Note: the PDK is modified. The flow below ran on IHP SG13G2 with a modified .lib file, in which the cells' delays, pin capacitances and power were randomly rescaled. The results are therefore not those of the original IHP SG13G2. The other PDK files (.lef, .gds, wire RC) are unchanged.

[config.mk]
export PLATFORM = ihp-sg13g2
export DESIGN_NAME = tt_sweep_reader
export DESIGN_NICKNAME = d
export VERILOG_FILES = /design/src/rtl/tt_sweep_reader.sv
export SDC_FILE = /design/constraint.sdc
export NUM_CORES = 1
export LEC_CHECK = 0
export BUFFER_PORTS_ARGS = -buffer_cell sg13g2_buf_2
export CELL_PAD_IN_SITES_DETAIL_PLACEMENT = 0
export CELL_PAD_IN_SITES_GLOBAL_PLACEMENT = 1
export CORE_AREA = 18 18 95 136
export CTS_BUF_LIST = sg13g2_buf_4
export DETAILED_ROUTE_END_ITERATION = 6
export DIE_AREA = 0 0 113 154
export GPL_TIMING_DRIVEN = 0
export HOLD_SLACK_MARGIN = 0.05
export LIB_FILES = /design/modified/sg13g2_stdcell_typ_1p20V_25C.lib
export PLACE_DENSITY = 0.82
export SLEW_MARGIN = 20
export SYNTH_ARGS = -nofsm -noshare
export SYNTH_HDL_FRONTEND = slang
export SYNTH_SLANG_ARGS = --single-unit
[constraint.sdc]
create_clock -name clk -period 1.2 [get_ports clk]
set_clock_uncertainty 0.2 [all_clocks]
set_input_delay 0.06 -clock clk [delete_from_list [all_inputs] [get_ports clk]]
set_output_delay 0.06 -clock clk [all_outputs]
set_load 0.01 [all_outputs]
[src/rtl/tt_sweep_reader.sv]
// tt_sweep_reader: reads back the 8-bit truth-table code of a 3-input gate.
// It steps the gate through all 8 input vectors and lets each one settle
// for SETTLE_CYCLES clocks. It then samples the gate output and assembles
// a Wolfram-style code, where bit (7-k) is the output for input vector k.
// At the end it compares that code against an expected code latched at start.
module tt_sweep_reader #(
  parameter int SETTLE_CYCLES = 4,
  parameter int CNT_W         = 8
) (
  input  logic             clk,
  input  logic             rst_n,
  input  logic             start,
  input  logic             abort,
  input  logic [7:0]       expected,
  output logic [2:0]       dut_in,
  input  logic             dut_out,
  output logic             busy,
  output logic             done,
  output logic [7:0]       tt_code,
  output logic             match,
  output logic [7:0]       mismatch_mask
);

  // Reload value: a vector is sampled on the edge where the counter is
  // already zero, so loading SETTLE_CYCLES-1 gives SETTLE_CYCLES edges per vector.
  localparam logic [CNT_W-1:0] RELOAD = CNT_W'(SETTLE_CYCLES - 1);
  localparam logic [CNT_W-1:0] ONE    = CNT_W'(1);

  typedef enum logic [1:0] {
    IDLE,
    SWEEP,
    FINISH
  } state_t;

  state_t           state;
  logic [2:0]       idx;
  logic [CNT_W-1:0] cnt;
  logic [7:0]       exp_q;

  // Sweep controller: the only sequential block. Every output is registered here.
  always_ff @(posedge clk or negedge rst_n) begin
    if (!rst_n) begin
      state         <= IDLE;
      idx           <= 3'd0;
      cnt           <= '0;
      exp_q         <= 8'h00;
      dut_in        <= 3'b000;
      busy          <= 1'b0;
      done          <= 1'b0;
      tt_code       <= 8'h00;
      match         <= 1'b0;
      mismatch_mask <= 8'h00;
    end else begin
      done <= 1'b0;
      case (state)
        IDLE: begin
          if (start && !abort) begin
            exp_q         <= expected;
            tt_code       <= 8'h00;
            match         <= 1'b0;
            mismatch_mask <= 8'h00;
            idx           <= 3'd0;
            dut_in        <= 3'b000;
            cnt           <= RELOAD;
            busy          <= 1'b1;
            state         <= SWEEP;
          end
        end
        SWEEP: begin
          if (abort) begin
            state  <= IDLE;
            busy   <= 1'b0;
            dut_in <= 3'b000;
          end else if (cnt != '0) begin
            cnt <= cnt - ONE;
          end else begin
            tt_code[3'd7 - idx] <= dut_out;
            if (idx != 3'd7) begin
              idx    <= idx + 3'd1;
              dut_in <= idx + 3'd1;
              cnt    <= RELOAD;
            end else begin
              state  <= FINISH;
              dut_in <= 3'b000;
            end
          end
        end
        FINISH: begin
          match         <= (tt_code == exp_q);
          mismatch_mask <= tt_code ^ exp_q;
          done          <= 1'b1;
          busy          <= 1'b0;
          state         <= IDLE;
        end
        default: begin
          state <= IDLE;
        end
      endcase
    end
  end

endmodule

[ihp-sg13g2_excerpts/config.mk]
# Some lines of ihp-sg13g2/config.mk
# The design's config.mk overrides what is set with ?=.
export DONT_USE_CELLS += \
sg13g2_lgcp_1 \
sg13g2_sighold \
sg13g2_slgcp_1 \
sg13g2_dfrbp_2
export IO_PLACER_V ?= Metal2
export IO_PLACER_H ?= Metal3
export MIN_ROUTING_LAYER    ?= Metal2
export MAX_ROUTING_LAYER    ?= Metal5
[ihp-sg13g2_excerpts/tech.lef]
# Some lines of ihp-sg13g2/lef/sg13g2_tech.lef
LAYER Metal1
  TYPE ROUTING ;
  DIRECTION HORIZONTAL ;
  PITCH 0.42 ;
  WIDTH 0.16 ;
END Metal1
LAYER Metal2
  TYPE ROUTING ;
  DIRECTION VERTICAL ;
  PITCH 0.48 ;
  WIDTH 0.20 ;
END Metal2
LAYER Metal3
  TYPE ROUTING ;
  DIRECTION HORIZONTAL ;
  PITCH 0.42 ;
  WIDTH 0.20 ;
END Metal3
LAYER Metal4
  TYPE ROUTING ;
  DIRECTION VERTICAL ;
  PITCH 0.48 ;
  WIDTH 0.20 ;
END Metal4
LAYER Metal5
  TYPE ROUTING ;
  DIRECTION HORIZONTAL ;
  PITCH 0.42 ;
  WIDTH 0.20 ;
END Metal5
# Some lines of ihp-sg13g2/lef/sg13g2_stdcell.lef
SITE CoreSite
  CLASS CORE ;
  SIZE 0.48 BY 3.78 ;
END CoreSite
[ihp-sg13g2_excerpts/setRC.tcl]
# Some lines of ihp-sg13g2/setRC.tcl
# kohm/um and pF/um, for estimates until the routed wires are extracted.
set_layer_rc -layer Metal2 -resistance 2.53519E-03 -capacitance 1.69121E-04
set_layer_rc -layer Metal3 -resistance 1.54329E-03 -capacitance 1.82832E-04
set_layer_rc -layer Metal4 -resistance 6.31424E-04 -capacitance 1.66454E-04
set_layer_rc -layer Metal5 -resistance 6.84051E-04 -capacitance 8.57431E-05
set_wire_rc -signal -resistance 2.07259E-03 -capacitance 1.73072E-04
set_wire_rc -clock -resistance 2.48603E-03 -capacitance 1.44812E-04
[ihp-sg13g2_excerpts/modified/cells.lib]
/* Modified .lib (not the original IHP SG13G2 values) */
/* Excerpt of the modified library that the flow read. It holds, for a selection of cell families,
   the type with the most total area after synthesis (run 1). It also covers part of the worst setup
   path after synthesis (run 1). Some of that path's arcs have their delay table, with only the
   index points near the path's slews and loads. Where several tables fit an arc's edges, the
   slowest sets its delay; tables that set no delay on this path are left out. The other tables are
   samples, cut to their first index points. Everything else is left out. */
/* /design/modified/sg13g2_stdcell_typ_1p20V_25C.lib (modified) */
library (sg13g2_stdcell_typ_1p20V_25C) {
  delay_model : table_lookup;
  capacitive_load_unit (1,pf);
  leakage_power_unit : "1pW";
  time_unit : "1ns";
  voltage_unit : "1V";
  nom_voltage : 1.2;
  power_lut_template (POWER_7x7ds1) {
    variable_1 : input_transition_time;
    variable_2 : total_output_net_capacitance;
  }
  lu_table_template (TIMING_DELAY_7x7ds1) {
    variable_1 : input_net_transition;
    variable_2 : total_output_net_capacitance;
  }
  power_lut_template (passive_POWER_7x1ds1) {
    variable_1 : input_transition_time;
  }
  cell (sg13g2_a21oi_1) {
    area : 9.072;
    cell_leakage_power : 108.753;
    pin (Y) {
      direction : "output";
      function : "!((A1*A2)+B1)";
      max_capacitance : 0.3;
    }
    pin (A1) {
      direction : "input";
      capacitance : 0.00304406;
    }
    pin (A2) {
      direction : "input";
      capacitance : 0.00307998;
    }
    pin (B1) {
      direction : "input";
      capacitance : 0.00290707;
    }
  }
  cell (sg13g2_a21oi_2) {
    area : 14.5152;
    pin (Y) {
      direction : "output";
      function : "!((A1*A2)+B1)";
      max_capacitance : 0.6;
      timing () {
        related_pin : "A1";
        timing_sense : negative_unate;
        timing_type : combinational;
        cell_rise (TIMING_DELAY_7x7ds1) {
          index_1 ("0.0186, 0.0966, 0.174");
          index_2 ("0.001, 0.0468, 0.078");
          values ( \
            "0.0422623, 0.176735, 0.266312", \
            "0.0666249, 0.208784, 0.298817", \
            "0.0794372, 0.235641, 0.326806" \
          );
        }
      }
    }
    pin (A1) {
      direction : "input";
      capacitance : 0.00587117;
    }
    pin (A2) {
      direction : "input";
      capacitance : 0.00614108;
    }
    pin (B1) {
      direction : "input";
      capacitance : 0.00569651;
    }
  }
  cell (sg13g2_and2_1) {
    area : 9.072;
    cell_leakage_power : 149.995;
    pin (X) {
      direction : "output";
      function : "(A*B)";
      max_capacitance : 0.3;
      timing () {
        related_pin : "A";
        timing_sense : positive_unate;
        timing_type : combinational;
        cell_rise (TIMING_DELAY_7x7ds1) {
          index_1 ("0.0186, 0.0966");
          index_2 ("0.001, 0.0234");
          values ( \
            "0.0576788, 0.117521", \
            "0.0856839, 0.146373" \
          );
        }
      }
    }
    pin (A) {
      direction : "input";
      capacitance : 0.00259341;
    }
    pin (B) {
      direction : "input";
      capacitance : 0.00258684;
    }
  }
  cell (sg13g2_buf_1) {
    area : 7.2576;
    cell_leakage_power : 111.42;
    pin (X) {
      direction : "output";
      function : "A";
      max_capacitance : 0.3;
      timing () {
        related_pin : "A";
        timing_sense : positive_unate;
        timing_type : combinational;
        cell_rise (TIMING_DELAY_7x7ds1) {
          index_1 ("0.0186, 0.0966");
          index_2 ("0.001, 0.0234");
          values ( \
            "0.0422458, 0.0980178", \
            "0.0705282, 0.126844" \
          );
        }
      }
    }
    pin (A) {
      direction : "input";
      capacitance : 0.00201442;
    }
  }
  cell (sg13g2_dfrbpq_1) {
    area : 48.9888;
    cell_leakage_power : 454.359;
    pin (Q) {
      direction : "output";
      function : "IQ";
      max_capacitance : 0.3;
      timing () {
        related_pin : "CLK";
        timing_sense : non_unate;
        timing_type : rising_edge;
        cell_fall (TIMING_DELAY_7x7ds1) {
          index_1 ("0.0186, 0.0966, 0.174");
          index_2 ("0.001, 0.0234");
          values ( \
            "0.140399, 0.190297", \
            "0.174624, 0.224636", \
            "0.197631, 0.247617" \
          );
        }
      }
    }
    pin (CLK) {
      direction : "input";
      capacitance : 0.00310204;
      internal_power () {
        rise_power (passive_POWER_7x1ds1) {
          index_1 ("0.0186, 0.0966, 0.174");
          values ( \
            "0.0100526, 0.00970106, 0.00972508" \
          );
        }
      }
    }
    pin (D) {
      direction : "input";
      capacitance : 0.00158997;
    }
    pin (RESET_B) {
      direction : "input";
      capacitance : 0.00569706;
    }
    ff (IQ,IQN) {
      clear : "RESET_B'";
      clocked_on : "CLK";
      next_state : "D";
    }
  }
  cell (sg13g2_inv_1) {
    area : 5.4432;
    cell_leakage_power : 33.3917;
    pin (Y) {
      direction : "output";
      function : "!(A)";
      max_capacitance : 0.3;
      timing () {
        related_pin : "A";
        timing_sense : negative_unate;
        timing_type : combinational;
        cell_rise (TIMING_DELAY_7x7ds1) {
          index_1 ("0.0186, 0.0966");
          index_2 ("0.001, 0.0234");
          values ( \
            "0.0115162, 0.0475423", \
            "0.0223067, 0.0713322" \
          );
        }
      }
    }
    pin (A) {
      direction : "input";
      capacitance : 0.00220794;
    }
  }
  cell (sg13g2_mux2_1) {
    area : 18.144;
    cell_leakage_power : 278.363;
    pin (X) {
      direction : "output";
      function : "(!S*A0)+(S*A1)";
      max_capacitance : 0.3;
      timing () {
        related_pin : "S";
        timing_sense : negative_unate;
        timing_type : combinational;
        when : "(A0 * !A1)";
        cell_fall (TIMING_DELAY_7x7ds1) {
          index_1 ("0.0966, 0.174, 0.3294");
          index_2 ("0.001, 0.0234, 0.039");
          values ( \
            "0.115235, 0.159458, 0.183745", \
            "0.129488, 0.173633, 0.198019", \
            "0.149934, 0.194141, 0.218461" \
          );
        }
      }
      internal_power () {
        related_pin : "S";
        rise_power (POWER_7x7ds1) {
          index_1 ("0.0186, 0.0966");
          index_2 ("0.001, 0.0234");
          values ( \
            "0.00862293, 0.0089845", \
            "0.00853616, 0.00887939" \
          );
        }
      }
    }
    pin (A0) {
      direction : "input";
      capacitance : 0.00297519;
    }
    pin (A1) {
      direction : "input";
      capacitance : 0.00308653;
    }
    pin (S) {
      direction : "input";
      capacitance : 0.00540383;
    }
  }
  cell (sg13g2_nand2_1) {
    area : 7.2576;
    cell_leakage_power : 77.1833;
    pin (Y) {
      direction : "output";
      function : "!(A*B)";
      max_capacitance : 0.3;
    }
    pin (A) {
      direction : "input";
      capacitance : 0.00320338;
    }
    pin (B) {
      direction : "input";
      capacitance : 0.00330571;
    }
  }
  cell (sg13g2_nand3_1) {
    area : 9.072;
    pin (Y) {
      direction : "output";
      function : "!(A*B*C)";
      max_capacitance : 0.3;
      timing () {
        related_pin : "C";
        timing_sense : negative_unate;
        timing_type : combinational;
        cell_fall (TIMING_DELAY_7x7ds1) {
          index_1 ("0.0186, 0.0966, 0.174, 0.3294");
          index_2 ("0.001, 0.0234");
          values ( \
            "0.052579, 0.177112", \
            "0.0762615, 0.205862", \
            "0.0918979, 0.230168", \
            "0.113389, 0.271795" \
          );
        }
      }
    }
    pin (A) {
      direction : "input";
      capacitance : 0.00319654;
    }
    pin (B) {
      direction : "input";
      capacitance : 0.00334053;
    }
    pin (C) {
      direction : "input";
      capacitance : 0.00330688;
    }
  }
  cell (sg13g2_nor2_1) {
    area : 7.2576;
    cell_leakage_power : 72.1434;
    pin (Y) {
      direction : "output";
      function : "!(A+B)";
      max_capacitance : 0.3;
    }
    pin (A) {
      direction : "input";
      capacitance : 0.00276702;
    }
    pin (B) {
      direction : "input";
      capacitance : 0.00265634;
    }
  }
  cell (sg13g2_nor3_2) {
    area : 16.3296;
    pin (Y) {
      direction : "output";
      function : "!(A+B+C)";
      max_capacitance : 0.6;
      timing () {
        related_pin : "A";
        timing_sense : negative_unate;
        timing_type : combinational;
        cell_rise (TIMING_DELAY_7x7ds1) {
          index_1 ("0.0186, 0.0966, 0.174");
          index_2 ("0.001, 0.0468");
          values ( \
            "0.0390994, 0.153727", \
            "0.0531386, 0.169048", \
            "0.061474, 0.18122" \
          );
        }
      }
    }
    pin (A) {
      direction : "input";
      capacitance : 0.00524132;
    }
    pin (B) {
      direction : "input";
      capacitance : 0.00523414;
    }
    pin (C) {
      direction : "input";
      capacitance : 0.00507038;
    }
  }
  cell (sg13g2_o21ai_1) {
    area : 9.072;
    cell_leakage_power : 67.1192;
    pin (Y) {
      direction : "output";
      function : "!((A1+A2)*B1)";
      max_capacitance : 0.3;
      timing () {
        related_pin : "A1";
        timing_sense : negative_unate;
        timing_type : combinational;
        cell_rise (TIMING_DELAY_7x7ds1) {
          index_1 ("0.0186, 0.0966, 0.174");
          index_2 ("0.001, 0.0234");
          values ( \
            "0.0394365, 0.13194", \
            "0.0562555, 0.151059", \
            "0.0671916, 0.167421" \
          );
        }
      }
      internal_power () {
        related_pin : "B1";
        rise_power (POWER_7x7ds1) {
          index_1 ("0.0186, 0.0966");
          index_2 ("0.001, 0.0234");
          values ( \
            "0.0025029, 0.00326191", \
            "0.00227624, 0.00291308" \
          );
        }
      }
    }
    pin (A1) {
      direction : "input";
      capacitance : 0.00276467;
    }
    pin (A2) {
      direction : "input";
      capacitance : 0.00273929;
    }
    pin (B1) {
      direction : "input";
      capacitance : 0.0026319;
    }
  }
  cell (sg13g2_or3_1) {
    area : 12.7008;
    cell_leakage_power : 68.2769;
    pin (X) {
      direction : "output";
      function : "(A+B+C)";
      max_capacitance : 0.3;
      timing () {
        related_pin : "A";
        timing_sense : positive_unate;
        timing_type : combinational;
        cell_rise (TIMING_DELAY_7x7ds1) {
          index_1 ("0.0186, 0.0966, 0.174");
          index_2 ("0.001, 0.0234");
          values ( \
            "0.040025, 0.0819621", \
            "0.065374, 0.107556", \
            "0.0826082, 0.125467" \
          );
        }
      }
    }
    pin (A) {
      direction : "input";
      capacitance : 0.002698;
    }
    pin (B) {
      direction : "input";
      capacitance : 0.00262874;
    }
    pin (C) {
      direction : "input";
      capacitance : 0.0024992;
    }
  }
  cell (sg13g2_xnor2_1) {
    area : 14.5152;
    cell_leakage_power : 136.337;
    pin (Y) {
      direction : "output";
      function : "!(A^B)";
      max_capacitance : 0.3;
      timing () {
        related_pin : "A";
        timing_sense : non_unate;
        timing_type : combinational;
        cell_rise (TIMING_DELAY_7x7ds1) {
          index_1 ("0.0186, 0.0966");
          index_2 ("0.001, 0.0234, 0.039");
          values ( \
            "0.0402531, 0.137947, 0.204497", \
            "0.060634, 0.161751, 0.22857" \
          );
        }
      }
    }
    pin (A) {
      direction : "input";
      capacitance : 0.00455365;
    }
    pin (B) {
      direction : "input";
      capacitance : 0.00412153;
    }
  }
}
Results with the modified .lib:
---- The excerpt's cells in the synthesized netlist (run 1) ----
cells by type
  cell              number  total area (µm²)
  dfrbpq_1          43      2106.5
  o21ai_1           27      244.9
  mux2_1            11      199.6
  nand2_1           27      196.0
  nand3_1           12      108.9
  nor2_1            14      101.6
  xnor2_1           7       101.6
  a21oi_1           10      90.7
  nor3_2            4       65.3
  buf_1             7       50.8
  inv_1             9       49.0
  or3_1             2       25.4
  and2_1            2       18.1
  a21oi_2           1       14.5
  other types (16)  47      504.3
  all cells         223     3877.3

---- Cell delays on the worst setup path before layout (run 1) ----
No wires, ideal clock.
launch
  path type ............................... flip-flop to flip-flop
  clock arrival at the launching flip-flop .. 0.0000 ns
arcs
  cell      pins      edges         input slew (ns)  output load (pF)  cell delay (ns)  arrival at the output (ns)
  dfrbpq_1  CLK -> Q  rise -> fall  0.0000           0.0130            0.1588           0.1588
  nor3_2    A -> Y    fall -> rise  0.0444           0.0230            0.0991           0.2580
  nand3_1   C -> Y    rise -> fall  0.1001           0.0194            0.1836           0.4416
  a21oi_2   A1 -> Y   fall -> rise  0.1670           0.0164            0.1302           0.5718
  mux2_1    S -> X    rise -> fall  0.0973           0.0016            0.1166           0.6884
end of the path
  data arrival time ....................... 0.6884 ns
  required time ........................... 0.8924 ns
  setup slack ............................. 0.2040 ns

Results with the modified .lib:
==> flow_summary.toml, run 1 <==
[status]
status = "finished, final reports clean"

[power_and_ir_drop]
irDropWorstVdd_v = 0.00374
internal-power_mw = 2.50
power_per_cell_area_nw_per_um2 = 642
sequentialPowerShare_pct = 61.5
leakage_nw = 200
p_clk_share_pct = 23.4
power.switching_mw = 0.670
power_switching_share_pct = 21.1
finalPower_mw = 3.17
power_frac_comb_pct = 15.1

[sta]
drv_fanout = 0
maxClockFrequency_mhz = 861
fin_crit_ns = 1.16
period_share_pct = 96.8
rsz0062_at_grt = "false"
worst_pin_slew_ns = 0.229
final_hold_viol_count = 0
setup_violations = 0
relSlewSlack_pct = 90.9
finalMaxSlewViolations = 0

[cells_and_area]
drive_gt1_share_pct = 20.1
fin_cells = 313
area_growth_pct = 27.2
nets = 323
antenna_cells = 0

[floorplan]
die_h_um = 154
die_x_um = 113
ios = 35
die_area_um2 = 17400
nWellTaps = 0
core_area_um2 = 8650
start_util_pct = 44.8
fp-row-count = 30

[clocking]
cts_tree = "built"
cts_sinks = 43
cts_max_path_buffers = 2
cts-root-buf = "buf_4"
path_clk_slew_ns = 0.04
numCtsBuffers = 9
clk_latency_ns = 0.19
htree_levels = 3

[place]
place_hpwl_um = 5860
gp_congestion = 0.452
place_inst = 271
numPortBuffers = 33

[global_routing]
grt_overflow = 0
grt_pass1_wl_um = 12500
grt_max_degree = 9
grt_pass1_vias = 1929
antenna_found_initial = 0
grtUsageTotal_pct = 6.62

[logic_synthesis]
synth_area_um2 = 3880
syn-num-nets = 236
yosysSeqAreaShare_pct = 54.3
synth_cell_types = 30
syn-instance-count = 223
yosys_register_bits = 43
yosysWarnings = 1
avgSynthCellArea_um2 = 17.4

[min_path]
hold_class = "reg -> reg"

[critical_path]
endpoint_kind = "register"
r2r_slack_ns = 0.04
r2r_cells = 6
reg2reg_from = "idx[1]$_DFFE_PN0P_"
crit_path_end = "idx[2]$_DFFE_PN0P_"
crit_required_ns = 1.07
path_class = "reg -> reg"
r2r_end = "idx[2]$_DFFE_PN0P_"
path_max_fanout = 8
arrival_ns = 1.03
startpoint = "idx[1]$_DFFE_PN0P_"
crit_path_start_kind = "register"

[routing]
antenna_left = 0
dr.first_iter.drc_count = 92
viasPerCell = 6.19
drc = 0
post_drt_wl_per_cell_um = 25.6
num_vias = 1937
wirelength_um = 8010
firstDrtPassIters = 4

[run]
max-cap-violations = 0
==> logic make-up after synthesis <==
kind of cell | synth area share [%]
xor gates and xnor gates | 2.99
buffers and inverters | 3.51
and+or+nand+nor | 23.1
DFF | 54.3
AOI/OAI and AO/OA | 10.9
muxes | 5.15
==> placed cells by master (no fill, tap or decap), types with 10 or more instances in the layout <==
cell / netlist / final
nor2_1: 14 / 14
dfrbpq_1: 43 / 43
o21ai_1: 27 / 27
buf_1: 7 / 24
buf_4: 0 / 16
nand3_1: 12 / 12
buf_2: 4 / 38
mux2_1: 11 / 11
a21oi_1: 10 / 10
dlygate4sd3_1: 0 / 23
nand2_1: 27 / 26
==> layer usage <==
| metal | vias to the layer above | routed length (um) | share of wire [%] | track usage, % |
|---|---|---|---|---|
| Metal3 | 35 | 2940 | 37 | 8.23 |
| Metal4 | 0 | 192 | 2.4 | 0 |
| Metal2 | 905 | 4870 | 61 | 19.5 |
| Metal5 | - | 0 | 0 | 0 |
| Metal1 | 997 | - | - | - |
==> power groups by stage <==
| stage | Combinational (mW) | Sequential (mW) | Clock, mW |
|---|---|---|---|
| after floorplan | 0.286 | 1.96 | 0 |
| after global placement | 0.403 | 1.96 | 0 |
| after detailed placement | 0.425 | 1.97 | 0 |
| after CTS | 0.458 | 1.95 | 0.750 |
| after global routing | 0.522 | 1.96 | 0.814 |
| final | 0.479 | 1.95 | 0.741 |
==> registers in the layout, summed over array words and instances (netlist names), 2 cells and up <==
signal and flops:
cnt 8, exp_q 8, mismatch_mask 8, tt_code 8, dut_in 3, idx 3, state 2
==> layout make-up <==
type | count | area, um2
fillers | 462 | 3720
flip-flops and latches | 43 | 2110
multi-input cells | 160 | 1650
repair buffers | 76 | 836
clock buffers | 14 | 203
plain buffers | 11 | 87.1
inverters | 9 | 49.0
==> critical path, stage by stage, from the launching register on <==
cell,delay (ns)
dfrbpq_1,0.16
buf_2,0.09
nand2_2,0.08
nor4_1,0.08
dlygate4sd3_1,0.33
o21ai_1,0.03
a22oi_1,0.08
==> what timing repair did <==
item                       CTS  global route
gates resized for setup      1             4
hold endpoints to repair    40            25
pin swaps                    0             2
setup buffers                0             5
setup endpoints to repair    7            12
hold buffers                21             2
==> worst min-delay path by stage <==
stage | from | slack [ns] | endpoint | cells after the start
2_1_floorplan | rst_n | -0.05 | busy$_DFFE_PN0P_ | 0
3_3_place_gp | expected[5] | 0.008 | exp_q[5]$_DFFE_PN0P_ | 2
3_5_place_dp | expected[4] | 0.01 | exp_q[4]$_DFFE_PN0P_ | 2
4_1_cts | abort | -0.1 | tt_code[7]$_DFFE_PN0P_ | 4
5_1_grt | mismatch_mask[0]$_DFFE_PN0P_ | 0.07 | mismatch_mask[0]$_DFFE_PN0P_ | 2
6_report | mismatch_mask[0]$_DFFE_PN0P_ | 0.05 | mismatch_mask[0]$_DFFE_PN0P_ | 2
==> cell usage after synthesis <==
| cell | n | area share [%] |
|---|---|---|
| nand2b_2 | 1 | 0.37 |
| mux2_1 | 11 | 5.1 |
| nand3_1 | 12 | 2.8 |
| a21o_1 | 3 | 0.98 |
| xnor2_1 | 7 | 2.6 |
| buf_2 | 4 | 0.94 |
| nor3_1 | 5 | 1.2 |
| a21oi_2 | 1 | 0.37 |
| or4_1 | 1 | 0.37 |
| nand2_1 | 27 | 5.1 |
| o21ai_1 | 27 | 6.3 |
| a21oi_1 | 10 | 2.3 |
| nor2_1 | 14 | 2.6 |
| xor2_1 | 1 | 0.37 |
| or3_1 | 2 | 0.66 |
| a221oi_1 | 1 | 0.37 |
| nand4_1 | 8 | 2.2 |
| or2_1 | 1 | 0.23 |
| nor2b_1 | 4 | 0.94 |
| and2_1 | 2 | 0.47 |
| and4_1 | 1 | 0.37 |
| and3_1 | 1 | 0.33 |
| nor3_2 | 4 | 1.7 |
| nand2_2 | 1 | 0.28 |
| nand2b_1 | 4 | 0.94 |
| dfrbpq_1 | 43 | 54 |
| buf_1 | 7 | 1.3 |
| inv_1 | 9 | 1.3 |
| a22oi_1 | 2 | 0.56 |
| nor4_1 | 9 | 2.5 |
==> through the flow <==
stage	utilization (%)	hold slack, ns	area (um2)	setup WS (ns)	setup TNS [ns]
2_1_floorplan	-	-0.0517	3880	0.204	0
3_3_place_gp	48.3	0.00823	4180	0.0546	0
3_5_place_dp	49.5	0.00978	4290	-0.0667	-0.430
4_1_cts	55.8	-0.0965	4830	0.000762	0
5_1_grt	57.0	0.0709	4930	0.00117	0
6_report	57.0	0.0472	4930	0.0382	0
Power figures use the tool's default switching activity.
==> run 2, diff against run 1 <==
--- a/config.mk
+++ b/config.mk
@@ -15,7 +15,7 @@
 export GPL_TIMING_DRIVEN = 0
 export HOLD_SLACK_MARGIN = 0.05
 export LIB_FILES = /design/modified/sg13g2_stdcell_typ_1p20V_25C.lib
-export PLACE_DENSITY = 0.82
+export PLACE_DENSITY_LB_ADDON = 0.1
 export SLEW_MARGIN = 20
 export SYNTH_ARGS = -nofsm -noshare
 export SYNTH_HDL_FRONTEND = slang
Results with the modified .lib:
==> flow_summary.toml, run 2 (synthesis results as in run 1) <==
[min_path]
min_to = "tt_code[7]$_DFFE_PN0P_"
holdPathStages = 4
hold_start = "abort"
hold_class = "in -> reg"

[routing]
antenna_left = 0
viasPerCell = 6.20
num_vias = 1896
wirelength_um = 8020
dr.first_iter.drc_count = 129
drc = 0
firstDrtPassIters = 4
wl_metal2_um = 4700
post_drt_wl_per_cell_um = 26.2
route.metal4.wl_um = 320
wl_metal3_um = 3000

[sta]
drv_fanout = 0
fin_tns_setup_ns = 0
maxClockFrequency_mhz = 882
worst_pin_slew_ns = 0.218
relSlewSlack_pct = 91.3
holdWs_ns = -0.0931
period_share_pct = 94.5
setup_violations = 0
rsz0062_at_grt = "false"
finalMaxSlewViolations = 0
final_hold_viol_count = 19
fin_crit_ns = 1.13

[cells_and_area]
n_fill_cell = 482
drive_gt1_share_pct = 20.6
antenna_cells = 0
seqCellArea_um2 = 2110
utilization_pct = 56.4
multi_input_area_um2 = 1660
final_common_cell = "dfrbpq_1"
layout_common_cells = "dfrbpq_1 (43), buf_2 (36), o21ai_1 (27)"
nets = 316
area_growth_pct = 25.8

[clocking]
ctsHoldBuffers = 21
cts_max_path_buffers = 2
cts-root-buf = "buf_4"
cts_tree = "built"
htree_levels = 3
path_clk_slew_ns = 0.04
numCtsBuffers = 9
clk_latency_ns = 0.19
cts_sinks = 43

[critical_path]
slowest_delay_ns = 0.32
crit_path_start_kind = "register"
worst-path-buf-inv = 2
crit_chain = "inv_1, o21ai_1, dlygate4sd3_1, a21oi_2, mux2_1"
cpMaxStageDelayCell = "dlygate4sd3_1"
reg2reg_from = "state[1]$_DFFE_PN0P_"
r2r_end = "dut_in[2]$_DFFE_PN0P_"
r2r_slack_ns = 0.07
arrival_ns = 1.02
path_max_fanout = 8
endpoint_kind = "register"
path_class = "reg -> reg"
cpLargestDelayFamily = "buffers and inverters"
crit_required_ns = 1.09
r2r_cells = 5

[place]
place_hpwl_um = 6040
numPortBuffers = 33
gp_congestion = 0.449

[global_routing]
grt_pass1_wl_um = 12900
grt_overflow = 0
grtUsageTotal_pct = 6.87
grt_pass1_vias = 1931
antenna_found_initial = 0
grt_max_degree = 9

[run]
max-cap-violations = 0

[power_and_ir_drop]
power_per_cell_area_nw_per_um2 = 650
irDropWorstVdd_v = 0.00506
leakage_nw = 198
finalPower_mw = 3.17

[floorplan]
die_h_um = 154
die_area_um2 = 17400
ios = 35
nWellTaps = 0
core_area_um2 = 8650
fp-row-count = 30
start_util_pct = 44.8
die_x_um = 113

[status]
violations = "negative hold slack"
status = "complete, but fails checks"
[run 2: power by group]
part / switching [mW] / internal [mW] / total, mW
sequential: 0.0565 / 1.89 / 1.95
combinational: 0.264 / 0.214 / 0.478
clock: 0.355 / 0.388 / 0.742
[run 2: how the worst max path moves through the flow]
stage	start	end	slack [ns]	cells after the start
finish	state[1]$_DFFE_PN0P_	dut_in[2]$_DFFE_PN0P_	0.07	5
global route	state[0]$_DFFE_PN0P_	dut_in[0]$_DFFE_PN0P_	0.007	5
CTS	state[1]$_DFFE_PN0P_	exp_q[0]$_DFFE_PN0P_	0.002	7
detailed placement	state[1]$_DFFE_PN0P_	exp_q[0]$_DFFE_PN0P_	-0.07	7
global placement	cnt[0]$_DFFE_PN0P_	dut_in[0]$_DFFE_PN0P_	0.02	4
floorplan	cnt[0]$_DFFE_PN0P_	dut_in[1]$_DFFE_PN0P_	0.20	4
[run 2: per-layer routing]
metal	share of wire [%]	vias to the layer above	global-route usage, %
Metal2	59	872	19.9
Metal5	0	-	0
Metal3	37	42	8.80
Metal1	-	982	-
Metal4	4.0	0	0
[run 2: cell type report]
| type | count | share of cell area (%) |
|---|---|---|
| multi-input cells | 160 | 34.0 |
| plain buffers | 10 | 1.71 |
| inverters | 9 | 1.00 |
| repair buffers | 70 | 15.9 |
| clock buffers | 14 | 4.17 |
| flip-flops and latches | 43 | 43.2 |
[run 2: tightest hold or removal path: stages]
cell and delay, ns:
buf_2 0.09, nor3_2 0.06, nand3_1 0.04, o21ai_1 0.02
[run 2: per-stage QoR]
step	std cells	area (um2)	worst slack, ns
5_1_grt	306	4880	0.00658
2_1_floorplan	223	3880	0.204
3_5_place_dp	270	4280	-0.0652
4_1_cts	305	4830	0.00178
3_3_place_gp	256	4180	0.0179
6_report	306	4880	0.0660
[run 2: what timing repair did]
action                                  CTS  global route
setup buffers                             0             2
endpoints found under the hold margin    39            24
resized for setup                         1             6
pin swaps                                 0             2
endpoints found under the setup margin    7            15
